<file path="src/rtl/cache_pkg.sv">
// Shared types and default sizes for the direct-mapped write-through cache controller.
package cache_pkg;

   localparam int DEF_ADDR_WIDTH = 14;
   localparam int DEF_DATA_WIDTH = 16;
   localparam int DEF_LINES      = 16;
   localparam int CNT_WIDTH      = 16;
   localparam logic [CNT_WIDTH-1:0] CNT_MAX = '1;

   typedef enum logic [2:0] {
      IDLE     = 3'd0,
      LOOKUP   = 3'd1,
      MEM_RD   = 3'd2,
      MEM_WAIT = 3'd3,
      MEM_WR   = 3'd4,
      RESP     = 3'd5
   } state_t;

endpackage

</file>
<file path="src/rtl/cache_ctrl_if.sv">
// CPU request/response and RAM control bundle between the cache and its environment.
interface cache_ctrl_if
   import cache_pkg::*;
#(
   parameter int ADDR_WIDTH = DEF_ADDR_WIDTH,
   parameter int DATA_WIDTH = DEF_DATA_WIDTH
);
   // Handshake: req is a strobe sampled only while the cache is IDLE (never queued);
   // ready is a one-cycle pulse, with rdata/hit valid only during that cycle.
   logic                  req;
   logic                  req_we;
   logic [ADDR_WIDTH-1:0] req_addr;
   logic [DATA_WIDTH-1:0] req_wdata;
   logic                  ready;
   logic [DATA_WIDTH-1:0] rdata;
   logic                  hit;
   logic                  mem_cs;
   logic                  mem_we;
   logic                  mem_oe;
   logic [ADDR_WIDTH-1:0] mem_addr;
   logic [DATA_WIDTH-1:0] mem_wdata;
   logic [DATA_WIDTH-1:0] mem_rdata;
   logic [CNT_WIDTH-1:0]  hit_count;
   logic [CNT_WIDTH-1:0]  miss_count;

   modport slave (
      input  req, req_we, req_addr, req_wdata, mem_rdata,
      output ready, rdata, hit, mem_cs, mem_we, mem_oe, mem_addr, mem_wdata,
             hit_count, miss_count
   );

   modport master (
      output req, req_we, req_addr, req_wdata, mem_rdata,
      input  ready, rdata, hit, mem_cs, mem_we, mem_oe, mem_addr, mem_wdata,
             hit_count, miss_count
   );

endinterface

</file>
<file path="src/rtl/cache_line_array.sv">
// Tag/data/valid storage: one async read port, one sync write port, valid bits cleared by reset.
module cache_line_array #(
   parameter int LINES      = 16,
   parameter int TAG_WIDTH  = 10,
   parameter int DATA_WIDTH = 16,
   localparam int IDX_W     = $clog2(LINES)
) (
   input  logic                  clk,
   input  logic                  reset,
   input  logic [IDX_W-1:0]      i_rd_idx,
   output logic                  o_rd_valid,
   output logic [TAG_WIDTH-1:0]  o_rd_tag,
   output logic [DATA_WIDTH-1:0] o_rd_data,
   input  logic                  i_wr_en,
   input  logic [IDX_W-1:0]      i_wr_idx,
   input  logic [TAG_WIDTH-1:0]  i_wr_tag,
   input  logic [DATA_WIDTH-1:0] i_wr_data
);
   logic [LINES-1:0]      r_valid;
   logic [TAG_WIDTH-1:0]  r_tag  [LINES];
   logic [DATA_WIDTH-1:0] r_data [LINES];

   always_ff @(posedge clk or posedge reset) begin
      if (reset) begin
         r_valid <= '0;
      end else if (i_wr_en) begin
         r_valid[i_wr_idx] <= 1'b1;
      end
   end

   // Payload arrays carry no reset; a line is only trusted once its valid bit is set.
   always_ff @(posedge clk) begin
      if (i_wr_en) begin
         r_tag[i_wr_idx]  <= i_wr_tag;
         r_data[i_wr_idx] <= i_wr_data;
      end
   end

   assign o_rd_valid = r_valid[i_rd_idx];
   assign o_rd_tag   = r_tag[i_rd_idx];
   assign o_rd_data  = r_data[i_rd_idx];

endmodule

</file>
<file path="src/rtl/cache_ctrl.sv">
// Direct-mapped, one-word-per-line, write-through / no-write-allocate cache controller.
module cache_ctrl
   import cache_pkg::*;
#(
   parameter int ADDR_WIDTH = DEF_ADDR_WIDTH,
   parameter int DATA_WIDTH = DEF_DATA_WIDTH,
   parameter int LINES      = DEF_LINES
) (
   input  logic         clk,
   input  logic         reset,
   cache_ctrl_if.slave  bus,
   output state_t       o_state
);
   localparam int IDX_W = $clog2(LINES);
   localparam int TAG_W = ADDR_WIDTH - IDX_W;

   state_t                r_state;
   state_t                w_next_state;
   logic [ADDR_WIDTH-1:0] r_addr;
   logic                  r_we;
   logic [DATA_WIDTH-1:0] r_wdata;
   logic                  r_hit;
   logic [DATA_WIDTH-1:0] r_rdata;
   logic [CNT_WIDTH-1:0]  r_hit_count;
   logic [CNT_WIDTH-1:0]  r_miss_count;

   logic [IDX_W-1:0]      w_idx;
   logic [TAG_W-1:0]      w_tag;
   logic                  w_rd_valid;
   logic [TAG_W-1:0]      w_rd_tag;
   logic [DATA_WIDTH-1:0] w_rd_data;
   logic                  w_lookup_hit;
   logic                  w_wr_en;
   logic [DATA_WIDTH-1:0] w_wr_data;

   assign w_idx        = r_addr[IDX_W-1:0];
   assign w_tag        = r_addr[ADDR_WIDTH-1:IDX_W];
   assign w_lookup_hit = w_rd_valid && (w_rd_tag == w_tag);

   // Fill on load miss; on a store only refresh a line that already holds this address.
   assign w_wr_en   = (r_state == MEM_WAIT) || ((r_state == MEM_WR) && r_hit);
   assign w_wr_data = (r_state == MEM_WAIT) ? bus.mem_rdata : r_wdata;

   cache_line_array #(
      .LINES      (LINES),
      .TAG_WIDTH  (TAG_W),
      .DATA_WIDTH (DATA_WIDTH)
   ) u_lines (
      .clk        (clk),
      .reset      (reset),
      .i_rd_idx   (w_idx),
      .o_rd_valid (w_rd_valid),
      .o_rd_tag   (w_rd_tag),
      .o_rd_data  (w_rd_data),
      .i_wr_en    (w_wr_en),
      .i_wr_idx   (w_idx),
      .i_wr_tag   (w_tag),
      .i_wr_data  (w_wr_data)
   );

   always_ff @(posedge clk or posedge reset) begin
      if (reset) begin
         r_state <= IDLE;
      end else begin
         r_state <= w_next_state;
      end
   end

   always_comb begin
      w_next_state = r_state;
      case (r_state)
         IDLE:     if (bus.req) w_next_state = LOOKUP;
         LOOKUP: begin
            if (r_we)              w_next_state = MEM_WR;
            else if (w_lookup_hit) w_next_state = RESP;
            else                   w_next_state = MEM_RD;
         end
         MEM_RD:   w_next_state = MEM_WAIT;
         MEM_WAIT: w_next_state = RESP;
         MEM_WR:   w_next_state = RESP;
         RESP:     w_next_state = IDLE;
         default:  w_next_state = IDLE;
      endcase
   end

   always_comb begin
      bus.mem_cs     = (r_state == MEM_RD) || (r_state == MEM_WR);
      bus.mem_oe     = (r_state == MEM_RD);
      bus.mem_we     = (r_state == MEM_WR);
      bus.mem_addr   = bus.mem_cs ? r_addr : '0;
      bus.mem_wdata  = (r_state == MEM_WR) ? r_wdata : '0;
      bus.ready      = (r_state == RESP);
      bus.hit        = (r_state == RESP) && r_hit;
      bus.rdata      = r_rdata;
      bus.hit_count  = r_hit_count;
      bus.miss_count = r_miss_count;
      o_state        = r_state;
   end

   always_ff @(posedge clk or posedge reset) begin
      if (reset) begin
         r_addr       <= '0;
         r_we         <= 1'b0;
         r_wdata      <= '0;
         r_hit        <= 1'b0;
         r_rdata      <= '0;
         r_hit_count  <= '0;
         r_miss_count <= '0;
      end else begin
         case (r_state)
            IDLE: begin
               if (bus.req) begin
                  r_addr  <= bus.req_addr;
                  r_we    <= bus.req_we;
                  r_wdata <= bus.req_wdata;
               end
            end
            LOOKUP: begin
               r_hit <= w_lookup_hit;
               if (!r_we && w_lookup_hit) r_rdata <= w_rd_data;
            end
            MEM_WAIT: r_rdata <= bus.mem_rdata;
            RESP: begin
               if (r_hit) begin
                  if (r_hit_count != CNT_MAX) r_hit_count <= r_hit_count + 1'b1;
               end else begin
                  if (r_miss_count != CNT_MAX) r_miss_count <= r_miss_count + 1'b1;
               end
            end
            default: ;
         endcase
      end
   end

endmodule

</file>
<file path="src/flat_wrapper.sv">
// flat-port wrapper written by rule: the top's interface ports become plain ports
module cache_ctrl_flat import cache_pkg::*;
#(
   parameter int ADDR_WIDTH = DEF_ADDR_WIDTH,
   parameter int DATA_WIDTH = DEF_DATA_WIDTH,
   parameter int LINES      = DEF_LINES
)
  (clk, reset, o_state, bus_req, bus_req_we, bus_req_addr, bus_req_wdata, bus_mem_rdata, bus_ready, bus_rdata, bus_hit, bus_mem_cs, bus_mem_we, bus_mem_oe, bus_mem_addr, bus_mem_wdata, bus_hit_count, bus_miss_count);
  cache_ctrl_if #(.ADDR_WIDTH(ADDR_WIDTH), .DATA_WIDTH(DATA_WIDTH)) bus_i ();
  input  logic clk;
  input  logic reset;
  output state_t o_state;
  input wire logic [$bits(bus_i.req)-1:0] bus_req;
  input wire logic [$bits(bus_i.req_we)-1:0] bus_req_we;
  input wire logic [$bits(bus_i.req_addr)-1:0] bus_req_addr;
  input wire logic [$bits(bus_i.req_wdata)-1:0] bus_req_wdata;
  input wire logic [$bits(bus_i.mem_rdata)-1:0] bus_mem_rdata;
  output wire logic [$bits(bus_i.ready)-1:0] bus_ready;
  output wire logic [$bits(bus_i.rdata)-1:0] bus_rdata;
  output wire logic [$bits(bus_i.hit)-1:0] bus_hit;
  output wire logic [$bits(bus_i.mem_cs)-1:0] bus_mem_cs;
  output wire logic [$bits(bus_i.mem_we)-1:0] bus_mem_we;
  output wire logic [$bits(bus_i.mem_oe)-1:0] bus_mem_oe;
  output wire logic [$bits(bus_i.mem_addr)-1:0] bus_mem_addr;
  output wire logic [$bits(bus_i.mem_wdata)-1:0] bus_mem_wdata;
  output wire logic [$bits(bus_i.hit_count)-1:0] bus_hit_count;
  output wire logic [$bits(bus_i.miss_count)-1:0] bus_miss_count;
  assign bus_i.req = bus_req;
  assign bus_i.req_we = bus_req_we;
  assign bus_i.req_addr = bus_req_addr;
  assign bus_i.req_wdata = bus_req_wdata;
  assign bus_i.mem_rdata = bus_mem_rdata;
  assign bus_ready = bus_i.ready;
  assign bus_rdata = bus_i.rdata;
  assign bus_hit = bus_i.hit;
  assign bus_mem_cs = bus_i.mem_cs;
  assign bus_mem_we = bus_i.mem_we;
  assign bus_mem_oe = bus_i.mem_oe;
  assign bus_mem_addr = bus_i.mem_addr;
  assign bus_mem_wdata = bus_i.mem_wdata;
  assign bus_hit_count = bus_i.hit_count;
  assign bus_miss_count = bus_i.miss_count;
  cache_ctrl #(.ADDR_WIDTH(ADDR_WIDTH), .DATA_WIDTH(DATA_WIDTH), .LINES(LINES)) u_core (.clk(clk), .reset(reset), .bus(bus_i), .o_state(o_state));
endmodule
</file>
<file path="config.mk">
export PLATFORM = ihp-sg13g2
export DESIGN_NAME = cache_ctrl_flat
export DESIGN_NICKNAME = d
export VERILOG_FILES = /design/src/rtl/cache_pkg.sv /design/src/rtl/cache_ctrl_if.sv /design/src/rtl/cache_line_array.sv /design/src/rtl/cache_ctrl.sv /design/src/flat_wrapper.sv
export SDC_FILE = /design/constraint.sdc
export NUM_CORES = 1
export LEC_CHECK = 0
export ABC_AREA = 1
export BUFFER_PORTS_ARGS = -buffer_cell sg13g2_buf_2
export CORE_MARGIN = 20
export CORE_UTILIZATION = 53
export DETAILED_ROUTE_END_ITERATION = 6
export PLACE_DENSITY = 0.69
export SLEW_MARGIN = 20
export SYNTH_ARGS = -nofsm -noshare
export SYNTH_HDL_FRONTEND = slang
export SYNTH_HIERARCHICAL = 1
export SYNTH_SLANG_ARGS = --single-unit
</file>
<file path="constraint.sdc">
create_clock -name clk -period 4.59 [get_ports clk]
set_input_delay 0.2295 -clock clk [delete_from_list [all_inputs] [get_ports clk]]
set_output_delay 0.2295 -clock clk [all_outputs]
set_load 0.01 [all_outputs]
</file>
; ---- Word level (Yosys, flattened, before mapping)
; Memory sizes are Yosys's and may differ from the RTL's.
; Index checks and enable logic that the tools add are counted.
[word_totals]
ff_bits = 99
mem_bits_rw = 416
inputBits = 50
out_inout_bits = 86
wordCells = 57
mem_count = 2
[mem_list]
columns = name, depth, width, rd, rd_ports_with_merged_regs, write_ports, line
row1 = u_core.u_lines.r_data, 16, 16, 1, 0, 1, cache_line_array.sv:21  ; logic [DATA_WIDTH-1:0] r_data [LINES];
row2 = u_core.u_lines.r_tag, 16, 10, 1, 0, 1, cache_line_array.sv:20  ; logic [TAG_WIDTH-1:0] r_tag [LINES];
[classes]
addsub = 2
order_cmp = 2
eq_ne = 10
n_mux = 15
bitwise_logic = 2
n_reduce_logical = 15
[ops]
columns = cell, n
row1 = 16-bit 2-to-1 mux, 3
row2 = "16-bit by 1-bit adder with 16-bit output, second input constant", 2
row3 = "16-bit != test, second input constant", 2
row4 = 16-bit one-hot mux with 2 select lines, 1
row5 = 16-bit bitwise OR, 1
row6 = 14-bit 2-to-1 mux, 1
row7 = 3-bit one-hot mux with 4 select lines, 1
row8 = 10-bit equality test, 1
row9 = 3-bit 2-to-1 mux, 3
row10 = "3-bit by 2-bit equality test with 1-bit output, second input constant", 2
row11 = "3-bit equality test, second input constant", 2
row12 = 3-bit AND reduction, 2
row13 = 1-bit logical AND, 5
row14 = "4-bit by 5-bit less-than comparator with 1-bit output, second input constant", 1
row15 = 1-bit binary-select mux with 4-bit select, 1
row16 = 1-bit demux with 4-bit select, 1
row17 = "4-bit by 1-bit greater-or-equal comparator with 1-bit output, second input constant", 1
row18 = 1-bit 2-to-1 mux, 4
row19 = 2-bit AND reduction, 2
row20 = "3-bit by 1-bit equality test with 1-bit output, second input constant", 1
row21 = 3-bit zero test, 1
row22 = 1-bit logical OR, 2
row23 = "2-bit by 1-bit != test with 1-bit output, second input constant", 1
row24 = "2-bit != test, second input constant", 1
row25 = 4 further kinds, 4

; ---- Longest topological paths before layout
; Gate-level depths: netlist of run 1.
[logic_depth]
ltp_word = 6
ltp_mapped = 20
depth_no_buf = 15

; ---- Cells and area by module
; Netlist of run 1, hierarchy kept.
[modules_own_cells]
columns = mod, n_inst, cells_per_inst, area_per_inst_um2, seq_area_each_um2
row1 = cache_line_array, 1, 2577, 41324.8, 21163.2
row2 = cache_ctrl, 1, 566, 8075.9, 4066.1

; ---- Worst setup path after synthesis of run 1
; OpenSTA, ideal clock, no wires.
[synth_path]
path_type = register -> register
from = register u_core.r_addr[2]
to = register u_core.r_rdata[0], in the netlist u_core/bus.rdata[0]
setup_time_ns = 0.130
arrival_time_ns = 1.812
t_required_ns = 4.460
slack_ns = 2.648
stages_incl_launch_ff = 20
path_buffers = 6
period_less_slack_ns = 1.942
path_cell_list = dfrbpq_1 buf_8 buf_8 buf_8 buf_8 nand3_1 nand3_1 nand3_1 nand2_1 inv_1 nand2_1 nand4_1 nor4_1 nand3_1 o21ai_1 and2_1 buf_1 buf_1 nand2_1 o21ai_1
[synth_between]
elab_chain_len = 6
word_cells_on_any_way = 11
cone_classes = 2 x eq/ne / 4 x mux / 3 x reduce/logical / 2 x memory
[synth_lines]
columns = element, line
row1 = "start, declared", cache_ctrl.sv:19  ; logic [ADDR_WIDTH-1:0] r_addr;
row2 = "start signal, assigned", cache_ctrl.sv:113  ; r_addr <= bus.req_addr;
row3 = memory read 16 x 10 bit, n/a
row4 = net u_core.w_rd_tag[8], cache_ctrl.sv:30  ; logic [TAG_W-1:0] w_rd_tag;
row5 = 10-bit equality test, cache_ctrl.sv:38  ; assign w_lookup_hit = w_rd_valid && (w_rd_tag == w_tag);
row6 = 1-bit logical AND, cache_ctrl.sv:38
row7 = 1-bit logical AND, cache_ctrl.sv:120  ; if (!r_we && w_lookup_hit) r_rdata <= w_rd_data;
row8 = 2-bit by 1-bit != test with 1-bit output (no source line), n/a
row9 = 2-bit AND reduction (no source line), n/a
row10 = "end signal, assigned", cache_ctrl.sv:120
row11 = "end signal, assigned", cache_ctrl.sv:122  ; MEM_WAIT: r_rdata <= bus.mem_rdata;
row12 = "end, declared", cache_ctrl.sv:23  ; logic [DATA_WIDTH-1:0] r_rdata;
; The timed path passes the listed nets, and every way through them passes these cells. The select of a mux whose other input is x is not followed.
; A chain may end at the register's enable or synchronous reset.

; ---- Worst setup path in the final report of run 1
[layout_path]
from = register u_core.r_addr[2]
to = register u_core.r_rdata[5], in the netlist u_core/bus.rdata[5]
; The elaborated chain is that of the path after synthesis.

==> results of run 1 <==
-- Yosys cell counts, drive strengths merged --
cell | n | area (um2)
dfrbpq | 515 | 25200
tiehi | 1 | 7.26
xor2 | 12 | 174
nand2b | 146 | 1320
nor2 | 200 | 1470
buf | 242 | 4890
a21o | 1 | 12.7
nor4 | 3 | 32.7
nor2b | 12 | 131
nand4 | 4 | 43.5
or2 | 2 | 18.1
and3 | 1 | 12.7
o21ai | 411 | 3730
and2 | 2 | 18.1
nand2 | 829 | 6220
xnor2 | 10 | 145
a21oi | 164 | 1490
inv | 268 | 1500
mux2 | 1 | 18.1
nor3 | 17 | 198
nand3 | 300 | 2720
nand3b | 2 | 25.4
-- registers in the layout, summed over array words and instances (netlist names) --
name / cells
u_core/r_addr: 14
u_core/r_wdata: 16
u_core/r_hit: 1
u_core/bus.miss_count: 16
u_core/r_we: 1
u_core/u_lines/r_tag: 160
u_core/u_lines/r_data: 256
u_core/bus.rdata: 16
u_core/o_state: 3
u_core/bus.hit_count: 16
u_core/u_lines/r_valid: 16
-- layout make-up --
cell class                 count  area (um2)
fill                        4874       36300
clock buffer                  98        4450
multi-input combinational   2117       17800
sequential                   515       25200
inverter                     268        1500
timing repair buffer         485        3920
tie                          416        3020
-- metal layers --
metal	vias up	wire length, um
Metal5	-	72
Metal4	11	2130
Metal3	442	47000
Metal1	11500	-
Metal2	10200	48600
-- worst max-delay path, delay by kind of cell, from the launching register on --
kind | cells | cell delay [ps]
compound gates | 2 | 230
buf+inv | 6 | 1070
flops | 1 | 310
xor+xnor | 1 | 70
simple gates | 10 | 1170
-- worst paths after layout --
check	end	slack [ps]	cells after the start
min	u_core/r_wdata[2]	80	3
max	u_core/bus.rdata[5]	1580	19
max reg2reg	u_core/bus.rdata[5]	1580	19
max in group asynchronous	u_core/bus.miss_count[6]	3150	7
min reg2reg	u_core/u_lines/r_tag[15][6]	290	2
min in group asynchronous	u_core/r_addr[1]	220	2
-- timing repair --
| item | in CTS | in global routing |
|---|---|---|
| hold buffers | 17 | 0 |
| gates resized for setup | 0 | 0 |
| hold endpoints to repair | 17 | 0 |
| setup endpoints to repair | 0 | 0 |
-- cells by family (layout without fill, tap and decap cells) --
| group | count (synthesis) | in the layout |
|---|---|---|
| xor gates and xnor gates | 22 | 22 |
| AOI/OAI and AO/OA | 576 | 576 |
| DFF | 515 | 515 |
| muxes | 1 | 1 |
| and+or+nand+nor | 1518 | 1518 |
| other | 1 | 416 |
| buffers and inverters | 510 | 851 |
-- report_power, final --
group / internal (mW) / switching [mW] / total (mW)
combinational: 1.80 / 3.24 / 5.04
clock: 3.09 / 1.43 / 4.53
sequential: 8.34 / 0.639 / 8.98
-- stage by stage --
stage               instances  area, um2  total power [mW]
finish                   3899      55900              18.5
global route             3899      55900              19.5
CTS                      3899      55900              18.5
detailed placement       3784      51200              14.0
global placement         3784      51200              13.8
floorplan                3558      52400              12.6
==> flow_summary.ini, run 1 <==
[global_route]
grt_use_total_pct = 10.6
overflow = 0
grt_use_metal4_pct = 0.0249
grt_pass1_vias = 22500
antenna_found_initial = 0
busiest_layer = Metal2
use_metal3_pct = 18.4
metal2_usage_pct = 24.5
grt_max_degree = 17
grt_pass1_wl_um = 152000

[clocking]
cts_htree_levels = 4
clk_latency_ps = 330
postCtsSetupBuffers = 0
clk_path_buf_depth = 3
cts_sinks = 515
cts_tree = done
path_clk_slew_ps = 20
cts_made_buffers = 82
cts-root-buf = buf_16

[detailed_routing]
antenna_left = 0
drt_iter0_markers = 1096
totalWireLength_um = 97900
drt-pass1-iter-count = 4
wl_per_cell_um = 25.1
viasPerCell = 5.68
drc = 0
num_vias = 22100

[placed_design]
hpwl_um = 74900
port-buffer-count = 135
pre_cts_slack_ps = 1590
gp_congestion = 0.486

[worst_setup_path]
max_stage_delay_ps = 320
required_ps = 4790
cpMostUsedCell = buf_1
startpoint = u_core/r_addr[2]
path_class = reg -> reg
worstSetupStartpointType = flop
worstPathArrival_ps = 3210
path_cells = buf_1, buf_1, buf_1, buf_1, nand2_1, nand3_1, nand3_1, nand2_1, nand2_1, nand2_1, xor2_1, nor3_1, nand3_1, o21ai_1, and2_1, buf_1, buf_1, nand2_1, o21ai_1
reg2reg_from = u_core/r_addr[2]
slowest_stage = nand3_1
crit_fanout = 8
cp-end-kind = flop

[timing]
fin_worst_skew_ps = 14.5
fin_tns_setup_ps = 0
fin_ws_ps = 1580
setup_viol = 0
slew_headroom_pct = 85.6
maxSlewViolCount = 0
drv_fanout = 1
min_period_over_period_pct = 65.6
rsz0062_at_grt = no
period_minus_slack_ps = 3010
hold_viol_final = 0
tightest_slew_ps = 361
fmaxAchievable_mhz = 332
hold_slack_ps = 82.8

[floorplan]
die_w_um = 345
num_rows = 80
die_area_mm2 = 0.119
io_pins = 136
taps = 0
start_util_pct = 53.6
die_y_um = 345
core_area_mm2 = 0.0922

[logic_synthesis]
yosys_warnings = 5
netlist_area_mm2 = 0.0494
synth_xor_area_share_pct = 0.646
synth_compound_area_share_pct = 10.6
ys_seq_area_share_pct = 51.1
ys_ff_latch = 515
synth_area_per_cell_um2 = 15.7
synth_mux_area_share_pct = 0.0367
yosysUniqueCellTypes = 33
synth_cells = 3143
synth_simple_gate_area_share_pct = 24.7
synth_comb_area_leader = simple AND/OR/NAND/NOR gates

[layout]
fin_nets = 3935
area_growth_pct = 13.1
final_core_util_pct = 60.6
layout-drive-gt1-share_pct = 8.13
final_cell_mix = 772 x nand2_1, 515 x dfrbpq_1, 416 x tiehi, 411 x o21ai_1, 332 x buf_1
antenna_cells = 0
layout_commonest_cell = nand2_1

[worst_hold_path]
worstHoldStart = bus_req_wdata[2]
hold_path_class = in -> reg

[power_and_ir_drop]
power_density_mw_per_mm2 = 332
ir_drop_mv = 9.16
total_leakage_power_nw = 2600

[job]
max_cap_violations = 0

[status]
violations = max-fanout violations
status = finished, violations left
No activity file was read; power rests on OpenSTA's default activity.
==> inputs of run 2 (changes only) <==
--- a/config.mk
+++ b/config.mk
@@ -10,7 +10,7 @@
 export CORE_MARGIN = 20
 export CORE_UTILIZATION = 53
 export DETAILED_ROUTE_END_ITERATION = 6
-export PLACE_DENSITY = 0.69
+export PLACE_DENSITY = 0.72
 export SLEW_MARGIN = 20
 export SYNTH_ARGS = -nofsm -noshare
 export SYNTH_HDL_FRONTEND = slang
==> constraint.sdc (replaced) <==
create_clock -name clk -period 2.7 [get_ports clk]
set_input_delay 0.135 -clock clk [delete_from_list [all_inputs] [get_ports clk]]
set_output_delay 0.135 -clock clk [all_outputs]
set_load 0.01 [all_outputs]
==> run 2 against run 1 <==
Effect of this change: the flow still finishes with violations (max-fanout violations); flip-flop and latch count is the same; final cell count is 1.4% higher; wire length rose by 1.4%; maximum frequency increased by 23%; clock power is 70% higher; worst hold slack improved by 1.0 ps; utilization grew 0.73 points; non-clock buffer count is 55 higher; critical endpoint is now u_core/bus.rdata[6]; largest power group unchanged.
==> flow_summary.ini, run 2 (synthesis gave the netlist of run 1 again) <==
[job]
max_cap_violations = 0

[timing]
drv_fanout = 1
maxSlewViolCount = 0
fin_tns_setup_ps = 0
fin_worst_skew_ps = 6.39
hold_slack_ps = 83.8
period_minus_slack_ps = 2450
rsz0062_at_grt = no
fmaxAchievable_mhz = 408
slew_headroom_pct = 85.4
min_period_over_period_pct = 90.7
hold_viol_final = 0
setup_viol = 0
tightest_slew_ps = 367

[placed_design]
hpwl_um = 74700
port-buffer-count = 135
gp_congestion = 0.455

[global_route]
overflow = 0
grt_max_degree = 17
antenna_found_initial = 0
grt_pass1_vias = 22100
grt_pass1_wl_um = 152000
grt_use_total_pct = 10.7

[detailed_routing]
drt_iter0_markers = 1155
wl_metal4_um = 4180
wl_per_cell_um = 25.1
wl_metal2_um = 54100
num_vias = 22400
antenna_left = 0
viasPerCell = 5.67
metal3_wirelength_um = 40900
drc = 0
highest_layer = Metal5
totalWireLength_um = 99200
drt-pass1-iter-count = 5

[worst_setup_path]
crit_buf_inv = 5
startpoint = u_core/r_addr[2]
crit_fanout = 8
required_ps = 2890
path_cells = buf_2, buf_1, nand2_1, nand3_1, nand3_1, nand3_1, nand2_1, xor2_1, nor3_1, nand3_1, buf_2, o21ai_1, and2_2, buf_1, buf_1, nand2_1, o21ai_1
max_stage_delay_ps = 270
cpMostUsedCell = nand3_1
worstSetupStartpointType = flop
reg2reg_to = u_core/bus.rdata[6]
cp_num_cells = 17
reg2reg_slack_ps = 250
cp-end-kind = flop
slowest_stage = dfrbpq_2
worstPathArrival_ps = 2640
reg2reg_from = u_core/r_addr[2]
path_class = reg -> reg
ff2ff_path_depth = 17
crit_family = simple AND/OR/NAND/NOR gates
crit_path_end = u_core/bus.rdata[6]

[clocking]
path_clk_slew_ps = 30
clk_path_buf_depth = 3
cts-root-buf = buf_16
cts_htree_levels = 4
clk_latency_ps = 330
cts_tree = done
cts_sinks = 515
cts_made_buffers = 82

[floorplan]
taps = 0
die_w_um = 345
io_pins = 136
num_rows = 80
start_util_pct = 53.6
die_y_um = 345
core_area_mm2 = 0.0922
die_area_mm2 = 0.119

[status]
status = finished, violations left
violations = max-fanout violations

[power_and_ir_drop]
seqPwrFrac_pct = 48.4
total_leakage_power_nw = 2580
design_power_total_mw = 31.5
ir_drop_mv = 16.3
power_density_mw_per_mm2 = 558
p_int_mw = 22.6
swShare_pct = 28.4
clock_power_share_pct = 24.4
pwr-share-comb_pct = 27.3
p_sw_mw = 8.96

[layout]
layout-drive-gt1-share_pct = 9.08
layout_commonest_cell = nand2_1
area_growth_pct = 14.5
largest_reg_flops = 256
final_core_util_pct = 61.4
antenna_cells = 0
regMostFlops = u_core/u_lines/r_data
reg_top3 = u_core/u_lines/r_data (256), u_core/u_lines/r_tag (160)
fill_cells = 4808
fin_nets = 3990
final_cell_mix = 772 x nand2_1, 514 x dfrbpq_1, 416 x tiehi, 411 x o21ai_1, 334 x buf_1

[worst_hold_path]
hold_path_class = in -> reg
[run 2: cell types whose count changed in the layout (fill, tap and decap cells not counted)]
| cell | change |
|---|---|
| and2_1 | -1 |
| and2_2 | +1 |
| buf_1 | +2 |
| buf_2 | +28 |
| buf_4 | +10 |
| buf_8 | +2 |
| dfrbpq_1 | -1 |
| dfrbpq_2 | +1 |
| dlygate4sd3_1 | +13 |
[run 2: layout make-up]
type | count | area, um2 | area share, %
multi-input combinational | 2117 | 17800 | 31.4
inverter | 268 | 1500 | 2.64
timing repair buffer | 540 | 4590 | 8.12
tie | 416 | 3020 | 5.34
clock buffer | 98 | 4450 | 7.86
sequential | 515 | 25200 | 44.6
[run 2: timing repair]
action | 4_1_cts | 5_1_grt
hold endpoints to repair | 30 | 0
resized for setup | 0 | 6
setup buffers | 0 | 4
hold buffers | 30 | 0
endpoints found under the setup margin | 0 | 15
[run 2: how the worst min path moves through the flow]
stage,startpoint,endpoint,slack (ps),cells past startpoint
6_report,bus_req_addr[0],u_core/r_addr[0],80,3
5_1_grt,bus_req_addr[0],u_core/r_addr[0],40,3
4_1_cts,bus_mem_rdata[3],u_core/bus.rdata[3],30,5
3_5_place_dp,u_core/u_lines/r_valid[11],u_core/u_lines/r_valid[11],280,1
3_3_place_gp,u_core/u_lines/r_data[11][14],u_core/u_lines/r_data[11][14],280,2
2_1_floorplan,bus_req,u_core/o_state[0],230,2
[run 2: power groups by stage]
stage	clock (mW)	sequential (mW)	combinational, mW
2_1_floorplan	0	15.0	6.50
3_3_place_gp	0	15.3	8.27
3_5_place_dp	0	15.3	8.41
4_1_cts	7.71	15.3	8.53
5_1_grt	7.98	15.5	9.68
6_report	7.68	15.3	8.60
[run 2: stage by stage]
step | instances | area, um2 | worst slack [ps]
2_1_floorplan | 3558 | 52400 | 758
5_1_grt | 3954 | 56600 | 35.4
3_3_place_gp | 3821 | 51600 | 204
3_5_place_dp | 3822 | 51600 | 36.9
4_1_cts | 3950 | 56500 | 11.2
6_report | 3954 | 56600 | 251
[run 2: metal layers]
layer	GRT usage (%)	up-vias
Metal3	16.4	607
Metal4	0.0640	8
Metal5	0	-
Metal2	27.5	10200
Metal1	-	11600
[run 2: worst reg2reg max path: stages (launching register included)]
cell	delay, ps
dfrbpq_2	270
buf_2	150
buf_1	170
nand2_1	80
nand3_1	50
nand3_1	100
nand3_1	50
nand2_1	90
xor2_1	120
nor3_1	240
nand3_1	190
buf_2	150
o21ai_1	120
and2_2	190
buf_1	100
buf_1	120
nand2_1	70
o21ai_1	40
==> inputs of run 3 (changes only) <==
--- a/config.mk
+++ b/config.mk
@@ -6,11 +6,13 @@
 export NUM_CORES = 1
 export LEC_CHECK = 0
 export ABC_AREA = 1
-export BUFFER_PORTS_ARGS = -buffer_cell sg13g2_buf_2
 export CORE_MARGIN = 20
 export CORE_UTILIZATION = 53
+export CTS_BUF_LIST = sg13g2_buf_8 sg13g2_buf_16
 export DETAILED_ROUTE_END_ITERATION = 6
-export PLACE_DENSITY = 0.72
+export DONT_BUFFER_PORTS = 1
+export PLACE_DENSITY = 0.7
+export REMOVE_ABC_BUFFERS = 1
 export SLEW_MARGIN = 20
 export SYNTH_ARGS = -nofsm -noshare
 export SYNTH_HDL_FRONTEND = slang
==> run 3 against run 2 <==
Effect of this change: critical path type unchanged; final cell count decreased by 3.4%; setup slack got worse by 23 ps; global-route usage increased by 0.12 points; combinational power decreased by 4.1%; the run still ends with max-fanout violations unresolved; critical path depth decreased by 6; largest power group unchanged; wire length decreased by 0.13%; highest routed layer unchanged; maximum frequency decreased by 0.94%; largest cell class unchanged; power decreased by 0.85%; via count decreased by 0.93%; clock-buffer cell count unchanged.
==> flow_summary.ini, run 3 (synthesis gave the netlist of run 1 again) <==
[timing]
hold_slack_ps = 85.2
period_minus_slack_ps = 2470
fin_tns_setup_ps = 0
tightest_slew_ps = 643
slew_headroom_pct = 74.4
maxSlewViolCount = 0
fmaxAchievable_mhz = 405
min_period_over_period_pct = 91.6
fin_worst_skew_ps = 21.6
drv_fanout = 1
fin_ws_ps = 228
hold_viol_final = 0
setup_viol = 0

[floorplan]
die_w_um = 345
start_util_pct = 53.6
taps = 0
io_pins = 136
die_area_mm2 = 0.119
die_y_um = 345
core_area_mm2 = 0.0922
num_rows = 80

[global_route]
grt_pass1_vias = 21900
grt_use_total_pct = 10.8
grt_pass1_wl_um = 153000
overflow = 0
grt_max_degree = 17
antenna_found_initial = 0

[job]
max_cap_violations = 0

[detailed_routing]
drc = 0
antenna_left = 0
wl_per_cell_um = 25.9
viasPerCell = 5.81
drt_iter0_markers = 1089
num_vias = 22200
metal3_wirelength_um = 43800
wl_metal4_um = 4040
wl_metal2_um = 51200
totalWireLength_um = 99100
highest_layer = Metal5
drt-pass1-iter-count = 5

[layout]
fill_cells = 4804
regMostFlops = u_core/u_lines/r_data
multi_input_area_mm2 = 0.0178
seq_area_mm2 = 0.0252
fin_nets = 3857
area_growth_pct = 12.4
final_area_mm2 = 0.0555
fin_cells = 3821
reg_top3 = u_core/u_lines/r_data (256), u_core/u_lines/r_tag (160)
layout_commonest_cell = nand2_1
largest_reg_flops = 256
final_core_util_pct = 60.3
layout-drive-gt1-share_pct = 5.76
antenna_cells = 0
final_cell_mix = 772 x nand2_1, 514 x dfrbpq_1, 416 x tiehi, 411 x o21ai_1, 321 x buf_1

[worst_hold_path]
hold_path_class = in -> reg
holdPathEnd = u_core/bus.rdata[15]
worstHoldStart = bus_mem_rdata[15]
hold_depth = 4

[worst_setup_path]
worstPathArrival_ps = 2670
worstSetupStartpointType = flop
required_ps = 2890
reg2reg_to = u_core/u_lines/r_data[11][7]
crit_fanout = 8
reg2reg_from = u_core/o_state[1]
ff2ff_path_depth = 11
reg2reg_slack_ps = 230
cp-end-kind = flop
path_class = reg -> reg

[status]
violations = max-fanout violations
status = finished, violations left

[placed_design]
pre_cts_slack_ps = 44.3
hpwl_um = 74900
placed_cell_area_mm2 = 0.0502
dp.cells = 3669
gp_congestion = 0.508
port-buffer-count = 0

[clocking]
cts_made_buffers = 82
path_clk_slew_ps = 20
clk_path_buf_depth = 3
cts_sinks = 515
cts_htree_levels = 4
clk_latency_ps = 340
cts_tree = done
cts-root-buf = buf_16

[power_and_ir_drop]
total_leakage_power_nw = 2640
ir_drop_mv = 26.4
power_density_mw_per_mm2 = 563
design_power_total_mw = 31.3
-- run 3: cell types whose count changed in the layout (fill, tap and decap cells not counted) --
| cell | change |
|---|---|
| buf_1 | -13 |
| buf_4 | -6 |
| dlygate4sd3_1 | +18 |
| and2_2 | -1 |
| buf_8 | +4 |
| buf_2 | -136 |
| and2_1 | +1 |
-- run 3: how the worst max path moves through the flow --
stage / from / end / slack [ps]
6_report: u_core/o_state[1] / u_core/u_lines/r_data[11][7] / 230
4_1_cts: u_core/o_state[1] / u_core/u_lines/r_data[9][2] / 60
5_1_grt: u_core/r_addr[0] / u_core/bus.rdata[9] / -20
2_1_floorplan: u_core/r_addr[2] / u_core/bus.rdata[0] / -2000
3_5_place_dp: u_core/o_state[1] / u_core/u_lines/r_data[9][10] / 40
3_3_place_gp: u_core/o_state[1] / u_core/u_lines/r_data[9][2] / 140
-- run 3: layout make-up --
class                           count  share of cell area, %
Clock buffer                       98                   8.00
Inverter                          268                   2.69
Multi-Input combinational cell   2117                   32.0
Sequential cell                   515                   45.4
Tie cell                          416                   5.44
Timing Repair Buffer              407                   6.42
-- run 3: metal layers --
| metal | global-route usage, % | up-vias |
|---|---|---|
| Metal4 | 0.310 | 3 |
| Metal2 | 26.7 | 10200 |
| Metal3 | 17.2 | 633 |
| Metal1 | - | 11400 |
| Metal5 | 0 | - |
-- run 3: what timing repair did --
| action | 4_1_cts | 5_1_grt |
|---|---|---|
| setup buffers | 0 | 6 |
| endpoints found under the hold margin | 48 | 0 |
| gates resized for setup | 0 | 4 |
| setup endpoints to repair | 0 | 38 |
| hold buffers | 48 | 0 |
-- run 3: worst max-delay path, stage by stage, from the launching register on --
cell      delay, ps
dfrbpq_1        300
nor2b_1         150
inv_1            80
nor2_1          330
buf_1           310
buf_1           220
buf_1           200
nand2_1         110
o21ai_1          90
inv_1           170
buf_1           200
o21ai_1         170
-- run 3: where the power goes --
part	switching (mW)	internal, mW
sequential	1.16	14.2
clock	2.43	5.26
combinational	5.26	2.99
